## config.mk

```make
export PLATFORM = asap7
export DESIGN_NAME = systolic_skew_feeder
export DESIGN_NICKNAME = d
export VERILOG_FILES = /design/src/rtl/systolic_skew_feeder.sv
export SDC_FILE = /design/constraint.sdc
export NUM_CORES = 1
export LEC_CHECK = 0
export BUFFER_PORTS_ARGS = -buffer_cell BUFx2_ASAP7_75t_R
export CORE_MARGIN = 1
export CORE_UTILIZATION = 50
export CORNER = TC
export CTS_CLUSTER_SIZE = 8
export DETAILED_ROUTE_END_ITERATION = 10
export PLACE_DENSITY_LB_ADDON = 0.05
export SKIP_LAST_GASP = 1
export SLEW_MARGIN = 20
export SYNTH_ARGS = -nofsm -noshare
export SYNTH_HDL_FRONTEND = slang
export SYNTH_SLANG_ARGS = --single-unit
export TNS_END_PERCENT = 1
```

## constraint.sdc

```tcl
# times in ps, capacitances in fF
create_clock -name clk -period 430 [get_ports clk]
set_input_delay 86 -clock clk [delete_from_list [all_inputs] [get_ports clk]]
set_output_delay 86 -clock clk [all_outputs]
set_load 10 [all_outputs]
```

## src/rtl/systolic_skew_feeder.sv

```systemverilog
// -----------------------------------------------------------------------------
// systolic_skew_feeder
//
// Upstream edge stage for an N x N systolic array. One tile of A and B is
// buffered through a valid/ready load port (one column of A and one row of B
// per beat). The tile is then streamed into the array's west edge (A) and
// north edge (B) with a one-cycle-per-lane diagonal skew and zero padding.
// A zero-output drain window follows so the array can flush. tile_done
// pulses on the last drain cycle.
//
// Ports:
//   clk         rising-edge clock
//   rst         asynchronous, active-high reset
//   clear       synchronous abort back to LOAD (no tile_done is emitted)
//   load_valid  load beat valid
//   load_ready  high while in LOAD (combinational from the state register)
//   load_a      column k of A; slice i = A[i][k]
//   load_b      row k of B;    slice j = B[k][j]
//   a_edge      west-edge operands; slice i feeds a_in of PE(i,0)
//   b_edge      north-edge operands; slice j feeds b_in of PE(0,j)
//   feed_valid  high during the 2N-1 cycle skewed feed window
//   busy        high in FEED or DRAIN
//   tile_done   one-cycle pulse in the final DRAIN cycle
// -----------------------------------------------------------------------------
module systolic_skew_feeder #(
  parameter int WIDTH        = 8,
  parameter int N            = 4,
  parameter int DRAIN_CYCLES = 2 * N
) (
  input  logic               clk,
  input  logic               rst,
  input  logic               clear,
  input  logic               load_valid,
  output logic               load_ready,
  input  logic [N*WIDTH-1:0] load_a,
  input  logic [N*WIDTH-1:0] load_b,
  output logic [N*WIDTH-1:0] a_edge,
  output logic [N*WIDTH-1:0] b_edge,
  output logic               feed_valid,
  output logic               busy,
  output logic               tile_done
);

  // Counter widths: beat 0..N-1, feed index 0..2N-2, drain index 0..D-1.
  localparam int BW = $clog2(N);
  localparam int TW = $clog2(2 * N - 1);
  localparam int DW = $clog2(DRAIN_CYCLES + 1);

  localparam logic [BW-1:0] BEAT_LAST  = BW'(N - 1);
  localparam logic [TW-1:0] FEED_LAST  = TW'(2 * N - 2);
  localparam logic [DW-1:0] DRAIN_LAST = DW'(DRAIN_CYCLES - 1);

  typedef enum logic [1:0] {
    S_LOAD  = 2'd0,
    S_FEED  = 2'd1,
    S_DRAIN = 2'd2
  } state_t;

  state_t        state, state_nxt;
  logic [BW-1:0] beat,  beat_nxt;
  logic [TW-1:0] t_idx, t_nxt;
  logic [DW-1:0] d_idx, d_nxt;

  // Next values of the registered outputs.
  logic               show;      // next cycle presents feed slot t_nxt
  logic               fv_nxt;
  logic               busy_nxt;
  logic               done_nxt;
  logic [N*WIDTH-1:0] a_nxt;
  logic [N*WIDTH-1:0] b_nxt;
  logic               wr_en;

  // Tile buffers: a_buf[i][k] = A[i][k], b_buf[k][j] = B[k][j].
  logic [WIDTH-1:0] a_buf [N][N];
  logic [WIDTH-1:0] b_buf [N][N];

  assign load_ready = (state == S_LOAD);

  // ---------------------------------------------------------------------------
  // Next-state and next-output logic.
  // NOTE: every signal gets a default before the case so no path leaves one
  // unassigned; otherwise synthesis would infer a latch to hold the old value.
  // ---------------------------------------------------------------------------
  always_comb begin
    state_nxt = state;
    beat_nxt  = beat;
    t_nxt     = t_idx;
    d_nxt     = d_idx;
    show      = 1'b0;
    fv_nxt    = 1'b0;
    busy_nxt  = 1'b0;
    done_nxt  = 1'b0;
    wr_en     = 1'b0;

    if (clear) begin
      // Abort wins over everything, including a same-cycle load handshake.
      state_nxt = S_LOAD;
      beat_nxt  = '0;
      t_nxt     = '0;
      d_nxt     = '0;
    end else begin
      unique case (state)
        S_LOAD: begin
          if (load_valid) begin
            wr_en = 1'b1;
            if (beat == BEAT_LAST) begin
              // Slot 0 only needs A[0][0] and B[0][0], written on beat 0,
              // so the first feed slot can be registered on this same edge.
              state_nxt = S_FEED;
              beat_nxt  = '0;
              t_nxt     = '0;
              show      = 1'b1;
              fv_nxt    = 1'b1;
              busy_nxt  = 1'b1;
            end else begin
              beat_nxt = beat + 1'b1;
            end
          end
        end

        S_FEED: begin
          busy_nxt = 1'b1;
          if (t_idx == FEED_LAST) begin
            state_nxt = S_DRAIN;
            d_nxt     = '0;
            done_nxt  = (DRAIN_CYCLES == 1);
          end else begin
            t_nxt  = t_idx + 1'b1;
            show   = 1'b1;
            fv_nxt = 1'b1;
          end
        end

        S_DRAIN: begin
          if (d_idx == DRAIN_LAST) begin
            state_nxt = S_LOAD;
            d_nxt     = '0;
          end else begin
            d_nxt    = d_idx + 1'b1;
            busy_nxt = 1'b1;
            done_nxt = ((d_idx + 1'b1) == DRAIN_LAST);
          end
        end

        default: begin
          state_nxt = S_LOAD;
        end
      endcase
    end
  end

  // ---------------------------------------------------------------------------
  // Skew selection: lane i of the west edge carries A[i][t-i], lane j of the
  // north edge carries B[t-j][j]; anything outside the tile is zero padding.
  // ---------------------------------------------------------------------------
  always_comb begin
    a_nxt = '0;
    b_nxt = '0;
    if (show) begin
      for (int i = 0; i < N; i++) begin
        for (int k = 0; k < N; k++) begin
          if (i + k == int'(t_nxt)) begin
            a_nxt[i*WIDTH +: WIDTH] = a_buf[i][k];
            b_nxt[i*WIDTH +: WIDTH] = b_buf[k][i];
          end
        end
      end
    end
  end

  // ---------------------------------------------------------------------------
  // State, counters and registered outputs.
  // NOTE: clocked state uses non-blocking assignments so every register
  // samples pre-edge values regardless of statement order.
  // ---------------------------------------------------------------------------
  always_ff @(posedge clk or posedge rst) begin
    if (rst) begin
      state      <= S_LOAD;
      beat       <= '0;
      t_idx      <= '0;
      d_idx      <= '0;
      a_edge     <= '0;
      b_edge     <= '0;
      feed_valid <= 1'b0;
      busy       <= 1'b0;
      tile_done  <= 1'b0;
    end else begin
      state      <= state_nxt;
      beat       <= beat_nxt;
      t_idx      <= t_nxt;
      d_idx      <= d_nxt;
      a_edge     <= a_nxt;
      b_edge     <= b_nxt;
      feed_valid <= fv_nxt;
      busy       <= busy_nxt;
      tile_done  <= done_nxt;
    end
  end

  // ---------------------------------------------------------------------------
  // Tile buffers.
  // NOTE: the buffers carry no reset; every entry is rewritten by a full load
  // before it is ever read, so a reset would only add routing.
  // ---------------------------------------------------------------------------
  always_ff @(posedge clk) begin
    if (wr_en) begin
      for (int i = 0; i < N; i++) begin
        a_buf[i][beat] <= load_a[i*WIDTH +: WIDTH];
        b_buf[beat][i] <= load_b[i*WIDTH +: WIDTH];
      end
    end
  end

endmodule
```

# Word-level counts from Yosys, hierarchy flattened
# Memories as Yosys holds them, arrays and structs flattened.
# Index checks and enable logic that the tools add are counted.
# word_totals
wordCells,114
mem_bits_ro,0
regBits,78
mem_count,2
mem_bits_rw,256
output_inout_bits,68
latch_bits,0
# mem_list
memory,words,word_bits,rd,rd_clocked_by_memory_dff,write_ports,line_no,source
a_buf,4,32,4,0,4,74,logic [WIDTH-1:0] a_buf [N][N];
b_buf,4,32,4,0,1,75,logic [WIDTH-1:0] b_buf [N][N];
# op_classes
order_cmp,2
mul,0
shifts,0
eq_ne,16
div,0
bitwise_logic,1
reduce_logical,9
add_sub_neg,3
n_mux,72
# ops
operator,count
8-bit 2-to-1 mux,33
32-bit 2-to-1 mux,3
2-bit 2-to-1 mux,9
8-bit demux with 2-bit select,1
1-bit 2-to-1 mux,14
3-bit equality test (first input constant),4
3-bit 2-to-1 mux,4
4-bit 2-to-1 mux,3
3-bit != test (second input constant),3
4-bit by 3-bit equality test with 1-bit output (second input constant),2
4-bit case mux with 2 select lines,1
2-bit by 3-bit equality test with 1-bit output (first input constant),2
2-bit case mux with 3 select lines,1
3-bit case mux with 2 select lines,1
4-bit by 1-bit adder with 4-bit output (second input constant),1
2-bit equality test (second input constant),2
2-bit AND reduction,2
4-bit AND reduction,1
2-bit nonzero test,2
3-bit by 1-bit adder with 3-bit output (second input constant),1
3-bit equality test (second input constant),1
3-bit >= comparator (second input constant),1
3-bit zero test,1
3-bit by 1-bit less-than comparator with 1-bit output (second input constant),1
9 further kinds,9

# Logic depth before layout (Yosys ltp)
# Gate-level depths: netlist of the first run.
# logic_depth
ltp_word,11
mapped_depth,8

# Worst setup path after synthesis of the first run
# Ideal clock, no wire load.
# synth_path
kind,input-to-reg
startpoint,in clear
endpoint,reg b_edge[17]
path_buffers,3
required_time_ps,411.0
cell_stages,8
t_arrival_ps,271.9
setup_slack_ps,139.1
cell_sequence,BUFx6f -> INVx4 -> AND2x4 -> AND3x2 -> BUFx4f -> BUFx2 -> OA21x2 -> OA31x2
# synth_via
elab_chain_cells,7
# synth_rtl
item,line_no,source
start: declaration,32,"input logic clear,"
3-bit 2-to-1 mux,95,if (clear) begin
3-bit equality test,162,if (i + k == int'(t_nxt)) begin
8-bit 2-to-1 mux (4 in a row),162,
32-bit 2-to-1 mux (*),159,if (show) begin
via b_nxt[17],70,logic [N*WIDTH-1:0] b_nxt;
end signal: assignment,193,b_edge <= b_nxt;
end: declaration,38,"output logic [N*WIDTH-1:0] b_edge,"
# The timed path passes the listed nets; every way through them passes the cells marked *.
# A chain may end at the register's enable or synchronous reset.

# Worst setup path in the final report of the first run
# layout_path
startpoint,reg t_idx[0]
endpoint,reg b_edge[26]
# layout_via
elab_chain_cells,10
# layout_rtl
item,line_no,source
start: declaration,61,"logic [TW-1:0] t_idx, t_nxt;"
start signal: assignment,190,t_idx <= t_nxt;
"3-bit by 1-bit adder with 3-bit output, or another cell as far along",128,t_nxt = t_idx + 1'b1;
"3-bit 2-to-1 mux, on equally long branches","123, 104",
3-bit case mux with 2 select lines,102,unique case (state)
3-bit 2-to-1 mux,95,
3-bit equality test,162,
8-bit 2-to-1 mux (4 in a row),162,
32-bit 2-to-1 mux (*),159,
via b_nxt[26],70,
# Marks and branches as above.

==> results by group, run 1 <==
CTS
  • Total CTS buffers: 47
  • Clock Pin Slew Worst Setup and Hold Paths: between 10 and 15 ps
  • Post-CTS Hold Buffers: 0
  • CTS tree: built
  • Post-CTS sizing: 0
  • Clock Sinks: between 300 and 400
  • Htree depth: 2
  • Longest Clk Path Bufs: 3
  • Clk Latency, worst-skew pair: between 100 and 150 ps
  • Setup repair bufs after CTS: 0
  • Root Buffer: BUFx4

Yosys
  • Register area share after synthesis: 0.483
  • Syn_area_per_cell: between 0.1 and 0.15 sq um
  • Ys flop type: DFFHQNx1
  • Gate count of the mapped netlist: approximately 1500
  • Distinct cells, synth: 39
  • FF+latch count, synth: approximately 330
  • Syn. warnings: 1
  • Synth top area share: 0.346
  • FFs w/ async S/R, synth: 0.234
  • Largest area contributor in the netlist: DFFHQNx1
  • Area contributors post-synth: DFFHQNx1 35%, DFFASRHQNx1 14%, NOR2x1 11%
  • Syn Std Cell Area: 216 sq um

Timing
  • Worst-Margin Slew: 175 ps
  • Final hold vios: 0
  • Layout Skew: 7.97 ps
  • Max Slew Vio Count: 0
  • Tcrit/Tclk final: 0.828
  • Setup violations, final: 0
  • Fmax: 2.81 GHz
  • RSZ-0062 raised after global routing: false
  • Post-route setup TNS: 0 ps
  • Relative slew margins: 0.452
  • Setup ws final: around 74 ps
  • Min cycle time layout: roughly 360 ps

Drt
  • # DRC: 0
  • Routed WL per cell: between 2 and 2.5 um
  • M3 WL: around 2.0 mm
  • Final wirelength: 4.32 mm
  • Initial drt markers: around 290
  • Vias per cell: roughly 7
  • Wire length on M2: 1.82 mm
  • M4 wire length: about 320 um
  • Via count: approximately 13000
  • Router iterations before antenna repair: 4
  • Post-route ant nets: 0

Pwr
  • P_leak: 191 nW
  • P per Cell Area: 11800 nW/um^2
  • VDD IR-drop max: 4.10 mV
  • Internal power: about 0.0020 W
  • Comb power frac: 0.195
  • Clk network pwr share: 0.272
  • Total power: roughly 0.0028 W
  • Sw Share: 0.268
  • Net Sw Power: ~0.00075 W
  • Sequential Power Share: 0.533

Cells and area
  • Area growth syn-to-layout: 9.28%
  • Commonest non-fill, non-tap cell in the layout: NOR2x1
  • Final net count: between 1500 and 2000
  • Filler cells: roughly 2400
  • Ant diodes: 0
  • Most frequent cells in the layout: 275 x NOR2x1, 263 x AO21x1, 256 x DFFHQNx1
  • Final Core Density: 0.554
  • Share of layout cells above drive strength 1: 0.265

Run status
  • Status: finished clean

Die
  • Initial core utilization: 0.507
  • Die area: ~520 sq um
  • Num ports: approximately 140
  • Core region area: roughly 430 sq um
  • FP Rows: between 70 and 80
  • Die X: 22.8 um
  • Die Height: approximately 23 um

Worst setup path
  • Slowest stage delay, CP: 112 ps
  • Worst R2R Start: t_idx[0]
  • Worst setup startpoint: t_idx[0]
  • Kind of critical path: reg2reg
  • Crit path to: b_edge[26]
  • Worst reg2reg endpoint: b_edge[26]
  • Critical-path maximum fanout: 16
  • Worst reg2reg path depth: 6
  • Crit-path slowest cell: DFFASRHQNx1
  • Critical Path RT: a little over 500 ps
  • R2R Setup Slk: ~74 ps
  • Worst setup EP type: flop
  • Crit path DAT: 437 ps
  • Crit-path cells: INVx1, OR3x1, AO31x2, BUFx3, OAI22x1, OA31x2
  • Crit start category: flop

Global routing
  • Total GRT Usage: 0.101
  • Congestion Overflow GR: 0
  • Vias in the first global route: about 12000
  • Pin count of the biggest net entering global routing: between 100 and 150
  • First-pass GRT wire length: between 6 and 7 mm

Job
  • MaxCap Viol Count: 0

Place
  • Placement Setup Slack: 79.7 ps
  • Post-DP HPWL: around 2.6 mm
  • RD Place Congestion: 0.531
  • Port buffer count: 135

Min path
  • Hold path start: load_a[28]
  • Worst hold path type: in2reg
## cell families after synthesis
logic type,share of synthesized area
compound gates,0.256
buf+inv,0.104
flops,0.483
xor+xnor,0.00149
other cells,0.000203
simple gates,0.155
## worst min path at each step
stage,cells past startpoint,to,slack [ps]
2_1_floorplan,1,tile_done,63
3_3_place_gp,2,b_buf[3][14],65
3_5_place_dp,2,b_buf[3][9],65
4_1_cts,2,a_buf[3][10],4
5_1_grt,2,a_buf[3][28],0.06
6_report,2,a_buf[3][28],10
## Yosys cell counts, types with 2 or more instances
cell	n
BUFx2	33
AND3x1	9
NOR2x1	275
AND3x2	2
OAI21x1	2
AO32x1	50
BUFx6f	33
BUFx12f	5
AND2x2	51
OR4x1	4
NAND2x1	6
AND5x2	3
OR3x1	4
BUFx3	25
OAI22x1	16
DFFHQNx1	256
OR2x2	4
AO31x2	3
INVx1	239
OA211x2	4
AOI21x1	2
AND4x1	4
AND2x4	3
INVx2	2
OA31x2	67
INVx4	2
DFFASRHQNx1	78
XNOR2x2	2
AO211x2	2
AO21x1	263
BUFx4f	8
OA21x2	68
## critical path, delay by kind of cell (launching register included)
family                 cells  cell delay [ps]
AOI/OAI and AO/OA          3               95
and+or+nand+nor            1               45
buffers and inverters      2               73
DFF                        1              112
## final cells by class
type / instances / area (sq um) / area share
Timing Repair Buffer: 167 / 13.4 / 0.0567
Clock buffer: 80 / 10.5 / 0.0444
Tap cell: 152 / 4.43 / 0.0188
Sequential cell: 334 / 104 / 0.442
Multi-Input combinational cell: 850 / 89.0 / 0.378
Tie cell: 78 / 3.41 / 0.0145
Inverter: 243 / 10.8 / 0.0457
## stage by stage
stage               cells  cell area (sq um)  hold WS [ps]
CTS                  1898                235          3.72
global route         1904                236        0.0598
detailed placement   1818                225          64.8
finish               1904                236          9.96
global placement     1818                225          64.5
floorplan            1609                219          63.0
## power groups by stage
stage | sequential (W) | combinational (W) | clock [W]
after floorplan | 0.00149 | 0.000502 | 0
after global placement | 0.00151 | 0.000534 | 0
after detailed placement | 0.00151 | 0.000538 | 0
after CTS | 0.00149 | 0.000543 | 0.000770
after global routing | 0.00150 | 0.000577 | 0.000802
final | 0.00148 | 0.000544 | 0.000759
## per-layer routing
metal / share of wire / vias up / global-route usage
M1: - / 5293 / -
M7: 0 / - / 0
M5: 0.033 / 0 / 0.0245
M3: 0.47 / 521 / 0.202
M2: 0.42 / 7338 / 0.243
M4: 0.075 / 139 / 0.0270
M6: 0 / 0 / 0
## registers in the layout, summed over array words and instances, names as in the netlist
name        cells
t_idx           3
a_buf         128
a_edge         32
tile_done       1
feed_valid      1
busy            1
b_edge         32
state           2
b_buf         128
d_idx           4
beat            2
(Power assumes the default switching activity.)
==> run 2, diff against run 1 <==
- ABC_AREA: default -> 1
- clock period: 430 -> 290 ps (I/O delays scaled with it)
==> results by group, run 2 <==
Timing
  • Hold Slack: 4.19 ps (-5.77 ps)
  • RSZ-0062 raised after global routing: true
  • Worst-Margin Slew: 130 ps (-45.1 ps)
  • Max Slew Vio Count: 0 (unchanged)
  • Final hold vios: 0 (unchanged)
  • Tcrit/Tclk final: 1.11 (+0.286)
  • Setup ws final: -33.1 ps (-107 ps)
  • Layout Skew: 9.79 ps (+1.82 ps)
  • Setup violations, final: 234 (+234)
  • Min cycle time layout: 323 ps (-32.9 ps)
  • Post-route setup TNS: -3589 ps (-3589 ps)
  • Relative slew margins: 0.593 (+0.141)
  • Fmax: 3.09 GHz (+10%)

Drt
  • Router iterations before antenna repair: 4 (unchanged)
  • Routed WL per cell: 2.05 um (-9.8%)
  • # DRC: 0 (unchanged)
  • Post-route ant nets: 0 (unchanged)
  • Final wirelength: 4.76 mm (+10%)
  • M3 WL: 2.17 mm (+7.1%)
  • Wire length on M2: 2.08 mm (+14%)
  • Vias per cell: 6.57 (-5.8%)
  • Via count: 15300 (+15%)
  • M4 wire length: 362 um (+12%)
  • Initial drt markers: 248 (-14%)

Pwr
  • P_leak: 254 nW (+33%)
  • Sequential Power Share: 0.439 (-0.094)
  • VDD IR-drop max: 8.57 mV (+110%)
  • Sw Share: 0.266 (-0.00140)
  • Total power: 0.00479 W (+72%)
  • Clk network pwr share: 0.379 (+0.107)
  • Net Sw Power: 0.00128 W (+71%)
  • Internal power: 0.00352 W (+72%)
  • P per Cell Area: 16800 nW/um^2 (+42%)
  • Comb power frac: 0.182 (-0.013)

Die
  • FP Rows: 79 (+3.9%)
  • Core region area: 461 sq um (+8.3%)
  • Die area: 560 sq um (+8.0%)
  • Initial core utilization: 0.509 (+0.00236)
  • Die Height: 23.7 um (+3.9%)
  • Num ports: 136 (unchanged)
  • Die X: 23.7 um (+3.9%)

Yosys
  • Area contributors post-synth: DFFHQNx1 32%, DFFASRHQNx1 13%, NOR2x1 9.8%
  • Simple-gate portion of the synthesized area: 0.314 (+0.159)
  • Syn_area_per_cell: 0.134 sq um (-4.9%)
  • FFs w/ async S/R, synth: 0.234 (unchanged)
  • Register area share after synthesis: 0.444 (-0.0390)
  • Distinct cells, synth: 32 (-18%)
  • Synthesized-area fraction occupied by adder cells: 0 (unchanged)
  • Syn Std Cell Area: 235 sq um (+8.8%)
  • Gate count of the mapped netlist: 1753 (+14%)
  • Ys flop type: DFFHQNx1
  • Main combinational cell family by area after synthesis: simple AND/OR/NAND/NOR gates
  • Compound-Gate Fraction of Synth Area: 0.142 (-0.114)
  • FF+latch count, synth: 334 (unchanged)
  • Syn. warnings: 1 (unchanged)
  • XOR/XNOR Fraction of Synth Area: 0 (-0.00149)
  • Most instantiated library cell after synthesis: INVx1
  • Top post-synthesis cells by count: 281 x INVx1, 264 x NOR2x1, 256 x DFFHQNx1
  • Synth top area share: 0.318 (-0.0280)
  • Largest area contributor in the netlist: DFFHQNx1

Global routing
  • First-pass GRT wire length: 7.49 mm (+13%)
  • Pin count of the biggest net entering global routing: 54 (-48%)
  • M4 Resource Use GR: 0.0223 (-0.00469)
  • M2 Use GR: 0.262 (+0.0187)
  • M3 track demand over resource: 0.200 (-0.00160)
  • Most Crowded Layer GR: M2
  • Congestion Overflow GR: 0 (unchanged)
  • Vias in the first global route: 14400 (+16%)
  • Total GRT Usage: 0.104 (+0.00257)

Worst setup path
  • Kind of critical path: reg2reg
  • Worst reg2reg path depth: 13 (+7)
  • Crit start category: flop
  • Crit path DAT: 394 ps (-43 ps)
  • Critical Path RT: 361 ps (-150 ps)
  • Critical-path maximum fanout: 11 (-5)
  • Worst setup EP type: flop

Place
  • Post-DP HPWL: 3.30 mm (+27%)
  • Area after DPL: 259 sq um (+15%)
  • Port buffer count: 135 (unchanged)
  • RD Place Congestion: 0.539 (+1.6%)

Cells and area
  • Top flop regs: a_buf x128, b_buf x128
  • Ant diodes: 0 (unchanged)
  • Commonest non-fill, non-tap cell in the layout: INVx1
  • Final net count: 2201 (+23%)
  • Final Core Density: 0.618 (+0.0645)
  • Design area: 285 sq um (+21%)
  • Share of layout cells above drive strength 1: 0.248 (-0.0174)
  • Filler cells: 2513 (+6.9%)
  • Area growth syn-to-layout: 21.4%
  • Most frequent cells in the layout: 277 x INVx1, 264 x NOR2x1, 256 x DFFHQNx1

CTS
  • CTS tree: built
  • Clk Latency, worst-skew pair: 98 ps (-5 ps)
  • Longest Clk Path Bufs: 3 (unchanged)
  • Root Buffer: BUFx8
  • Clock Pin Slew Worst Setup and Hold Paths: 11 ps (-4 ps)
  • Clock Sinks: 334 (unchanged)
  • Htree depth: 2 (unchanged)
  • Total CTS buffers: 47 (unchanged)

Run status
  • Status: finished with violations
  • Violated checks: setup timing

Job
  • MaxCap Viol Count: 0 (unchanged)

Min path
  • Worst hold path type: in2async
## run 2: layer usage
| layer | vias up | part of all wire |
|---|---|---|
| M6 | 0 | 0 |
| M1 | 6164 | - |
| M2 | 8343 | 0.44 |
| M4 | 141 | 0.076 |
| M3 | 650 | 0.46 |
| M7 | - | 0 |
| M5 | 0 | 0.032 |
## run 2: power groups by stage
stage | clock (W) | sequential, W | combinational [W]
2_1_floorplan | 0 | 0.00211 | 0.000757
3_3_place_gp | 0 | 0.00213 | 0.000842
3_5_place_dp | 0 | 0.00213 | 0.000849
4_1_cts | 0.00183 | 0.00211 | 0.000873
5_1_grt | 0.00189 | 0.00213 | 0.000924
6_report | 0.00182 | 0.00210 | 0.000874
## run 2: what timing repair did
item,in CTS,in global routing
cloned,0,0
gates resized for setup,20,2
setup buffers,6,0
hold buffers,73,9
pin swaps,5,2
hold endpoints to repair,248,13
setup endpoints to repair,251,293
## run 2: final cells by class
| cell class | count | area (sq um) | share of cell area |
|---|---|---|---|
| repair buffers | 369 | 35.2 | 0.124 |
| clock buffers | 83 | 17.3 | 0.0606 |
| flip-flops and latches | 334 | 104 | 0.366 |
| inverters | 285 | 12.7 | 0.0444 |
| multi-input cells | 1018 | 107 | 0.376 |
| tie cells | 78 | 3.41 | 0.0120 |
| clock inverters | 2 | 0.525 | 0.00184 |
| well taps | 158 | 4.61 | 0.0162 |
## run 2: final timing paths
kind                              start           end  slack, ps
max                            state[1]     b_edge[2]        -33
max in group asynchronous           rst    b_edge[25]        234
max reg2reg                    state[1]     b_edge[2]        -33
min in group clk             load_a[28]  a_buf[3][20]          4
min                                 rst     a_edge[8]          4
min reg2reg                b_buf[1][20]    b_edge[12]         60
## run 2: kinds of logic after synthesis
| kind of cell | Yosys count |
|---|---|
| simple gates | 675 |
| buf+inv | 400 |
| compound gates | 343 |
| flops | 334 |
| other cells | 1 |
## run 2: critical path: stages (launching register included)
cell	delay (ps)
DFFASRHQNx1	72
INVx3	17
NOR2x2	15
INVx2	10
AO21x1	20
BUFx3	20
NAND2x1	10
NOR2x1	18
BUFx6f	26
BUFx12f	22
NAND3x1	13
NAND2x1	15
NOR2x1	15
AOI21x1	13
## run 2: per-stage QoR
stage	worst slack, ps	instances
final	-33.1	2327
after global routing	-44.3	2327
after CTS	-30.7	2318
after detailed placement	-39.0	2154
after global placement	-33.5	2154
after floorplan	-37.8	1830
==> run 3, diff against run 2 <==
- CORE_UTILIZATION: 50 -> 25
==> results by group, run 3 (synthesis results as in run 2) <==
Run status
  • Status: finished with violations
  • Violated checks: setup timing

Cells and area
  • Design area: 293 sq um (+2.8%)
  • Ant diodes: 0 (unchanged)
  • Final std cells w/o fill: 2494 (+7.2%)
  • Share of layout cells above drive strength 1: 0.264 (+0.0161)
  • Most frequent cells in the layout: 289 x BUFx2, 277 x INVx1, 263 x NOR2x1
  • Final net count: 2244 (+2.0%)
  • Top flop regs: a_buf x128, b_buf x128
  • Area growth syn-to-layout: 24.9%
  • Commonest non-fill, non-tap cell in the layout: BUFx2

Timing
  • Setup violations, final: 253 (+8.1%)
  • Relative slew margins: 0.716 (+0.122)
  • Final hold vios: 0 (unchanged)
  • Tcrit/Tclk final: 1.14 (+0.0239)
  • Min cycle time layout: 330 ps (+6.94 ps)
  • RSZ-0062 raised after global routing: true
  • Worst-Margin Slew: 91.0 ps (-39.1 ps)
  • Fmax: 3.03 GHz (-2.1%)
  • Layout Skew: 10.0 ps (+0.215 ps)
  • Max Slew Vio Count: 0 (unchanged)
  • Setup ws final: -40.1 ps (-6.94 ps)

Drt
  • Router iterations before antenna repair: 3 (-1)
  • M4 wire length: 262 um (-28%)
  • Vias per cell: 6.17 (-6.2%)
  • Initial drt markers: 242 (-2.4%)
  • M3 WL: 2.80 mm (+29%)
  • Post-route ant nets: 0 (unchanged)
  • Final wirelength: 5.97 mm (+25%)
  • Routed WL per cell: 2.39 um (+17%)
  • Via count: 15400 (+0.53%)
  • Wire length on M2: 2.75 mm (+32%)
  • # DRC: 0 (unchanged)

Global routing
  • Pin count of the biggest net entering global routing: 22 (-59%)
  • Congestion Overflow GR: 0 (unchanged)
  • Vias in the first global route: 14800 (+2.5%)
  • Total GRT Usage: 0.0677 (-0.0363)
  • First-pass GRT wire length: 8.88 mm (+19%)

CTS
  • Clk Latency, worst-skew pair: 99 ps (+2 ps)
  • Clock Sinks: 334 (unchanged)
  • Longest Clk Path Bufs: 3 (unchanged)
  • Clock Pin Slew Worst Setup and Hold Paths: 11 ps (about the same)
  • CTS tree: built
  • Htree depth: 2 (unchanged)
  • Total CTS buffers: 47 (unchanged)
  • Root Buffer: BUFx8

Worst setup path
  • Worst reg2reg endpoint: a_buf[2][24]
  • Critical-path maximum fanout: 20 (+9)
  • Crit start category: flop
  • R2R Setup Slk: -40 ps (-7 ps)
  • Kind of critical path: reg2reg
  • Crit path DAT: 416 ps (+23 ps)
  • Worst setup EP type: flop
  • Worst reg2reg path depth: 10 (-3)
  • Critical Path RT: 376 ps (+16 ps)
  • Worst R2R Start: state[0]

Job
  • MaxCap Viol Count: 0 (unchanged)

Place
  • Post-Place Cells: 2277 (+5.7%)
  • Port buffer count: 135 (unchanged)
  • Post-DP HPWL: 4.06 mm (+23%)
  • Placement Setup Slack: -49.6 ps (-10.6 ps)
  • Area after DPL: 264 sq um (+1.7%)
  • RD Place Congestion: 0.528 (-2.1%)

Pwr
  • Total power: 0.00482 W (+0.63%)
  • P_leak: 261 nW (+2.5%)
  • VDD IR-drop max: 5.17 mV (-40%)
  • P per Cell Area: 16500 nW/um^2 (-2.1%)

Min path
  • Hold path depth: 3
  • Worst hold path type: in2reg
  • Hold EP: b_buf[2][6]
  • Hold path start: load_b[30]

Die
  • Num ports: 136 (unchanged)
  • Initial core utilization: 0.252 (-0.258)
  • Die Height: 32.6 um (+38%)
  • Die X: 32.6 um (+38%)
  • Core region area: 933 sq um (+100%)
  • Die area: 1060 sq um (+90%)
  • FP Rows: 113 (+43%)
==> run 3: worst max-delay path: stages (launching register included) <==
cell and delay [ps]:
DFFASRHQNx1 58, BUFx3 25, BUFx6f 17, AND2x4 18
AND3x1 33, INVx1 12, OR3x1 34, BUFx6f 28
BUFx6f 32, BUFx3 28, AO21x1 20
==> run 3: cell type report <==
class / instances / area [sq um]
Clock buffer: 82 / 17.2
Tap cell: 283 / 8.25
Inverter: 285 / 12.7
Clock inverter: 2 / 0.525
Timing Repair Buffer: 412 / 39.2
Fill cell: 4446 / 640
Sequential cell: 334 / 104
Multi-Input combinational cell: 1018 / 107
Tie cell: 78 / 3.41
==> run 3: worst max-delay path by stage <==
stage	from	endpoint	slack [ps]
final	state[0]	a_buf[2][24]	-40
after detailed placement	state[1]	b_edge[10]	-50
after global placement	state[1]	b_edge[17]	-50
after floorplan	state[1]	a_edge[22]	-38
after global routing	state[1]	b_edge[18]	-57
after CTS	state[1]	a_edge[2]	-40
==> run 3: report_power, final <==
part / total [W] / internal (W) / switching, W
registers: 0.00210 / 0.00186 / 0.000241
clock network: 0.00183 / 0.00119 / 0.000645
logic: 0.000891 / 0.000475 / 0.000416
==> run 3: metal layers <==
metal  track usage  vias to the layer above  share of wire
M1               -                     6246              -
M2           0.166                     8557           0.46
M3           0.135                      428           0.47
M4          0.0143                      148          0.044
M5          0.0142                        0          0.027
M6               0                        0              0
M7               0                        -              0
==> run 3: timing repair <==
item,CTS,global route
gates resized for setup,24,3
endpoints found under the hold margin,208,1
setup endpoints to repair,254,278
gates cloned,3,0
pin swaps,7,3
setup buffers,4,4
hold buffers,121,1
==> run 3: metrics by stage <==
stage | setup TNS, ps | utilization | hold WS (ps)
5_1_grt | -8667 | 0.314 | 0.855
3_3_place_gp | -6392 | 0.283 | 65.3
2_1_floorplan | -4947 | - | 64.3
6_report | -5351 | 0.314 | 6.24
3_5_place_dp | -6017 | 0.283 | 64.9
4_1_cts | -5324 | 0.314 | 0.0139
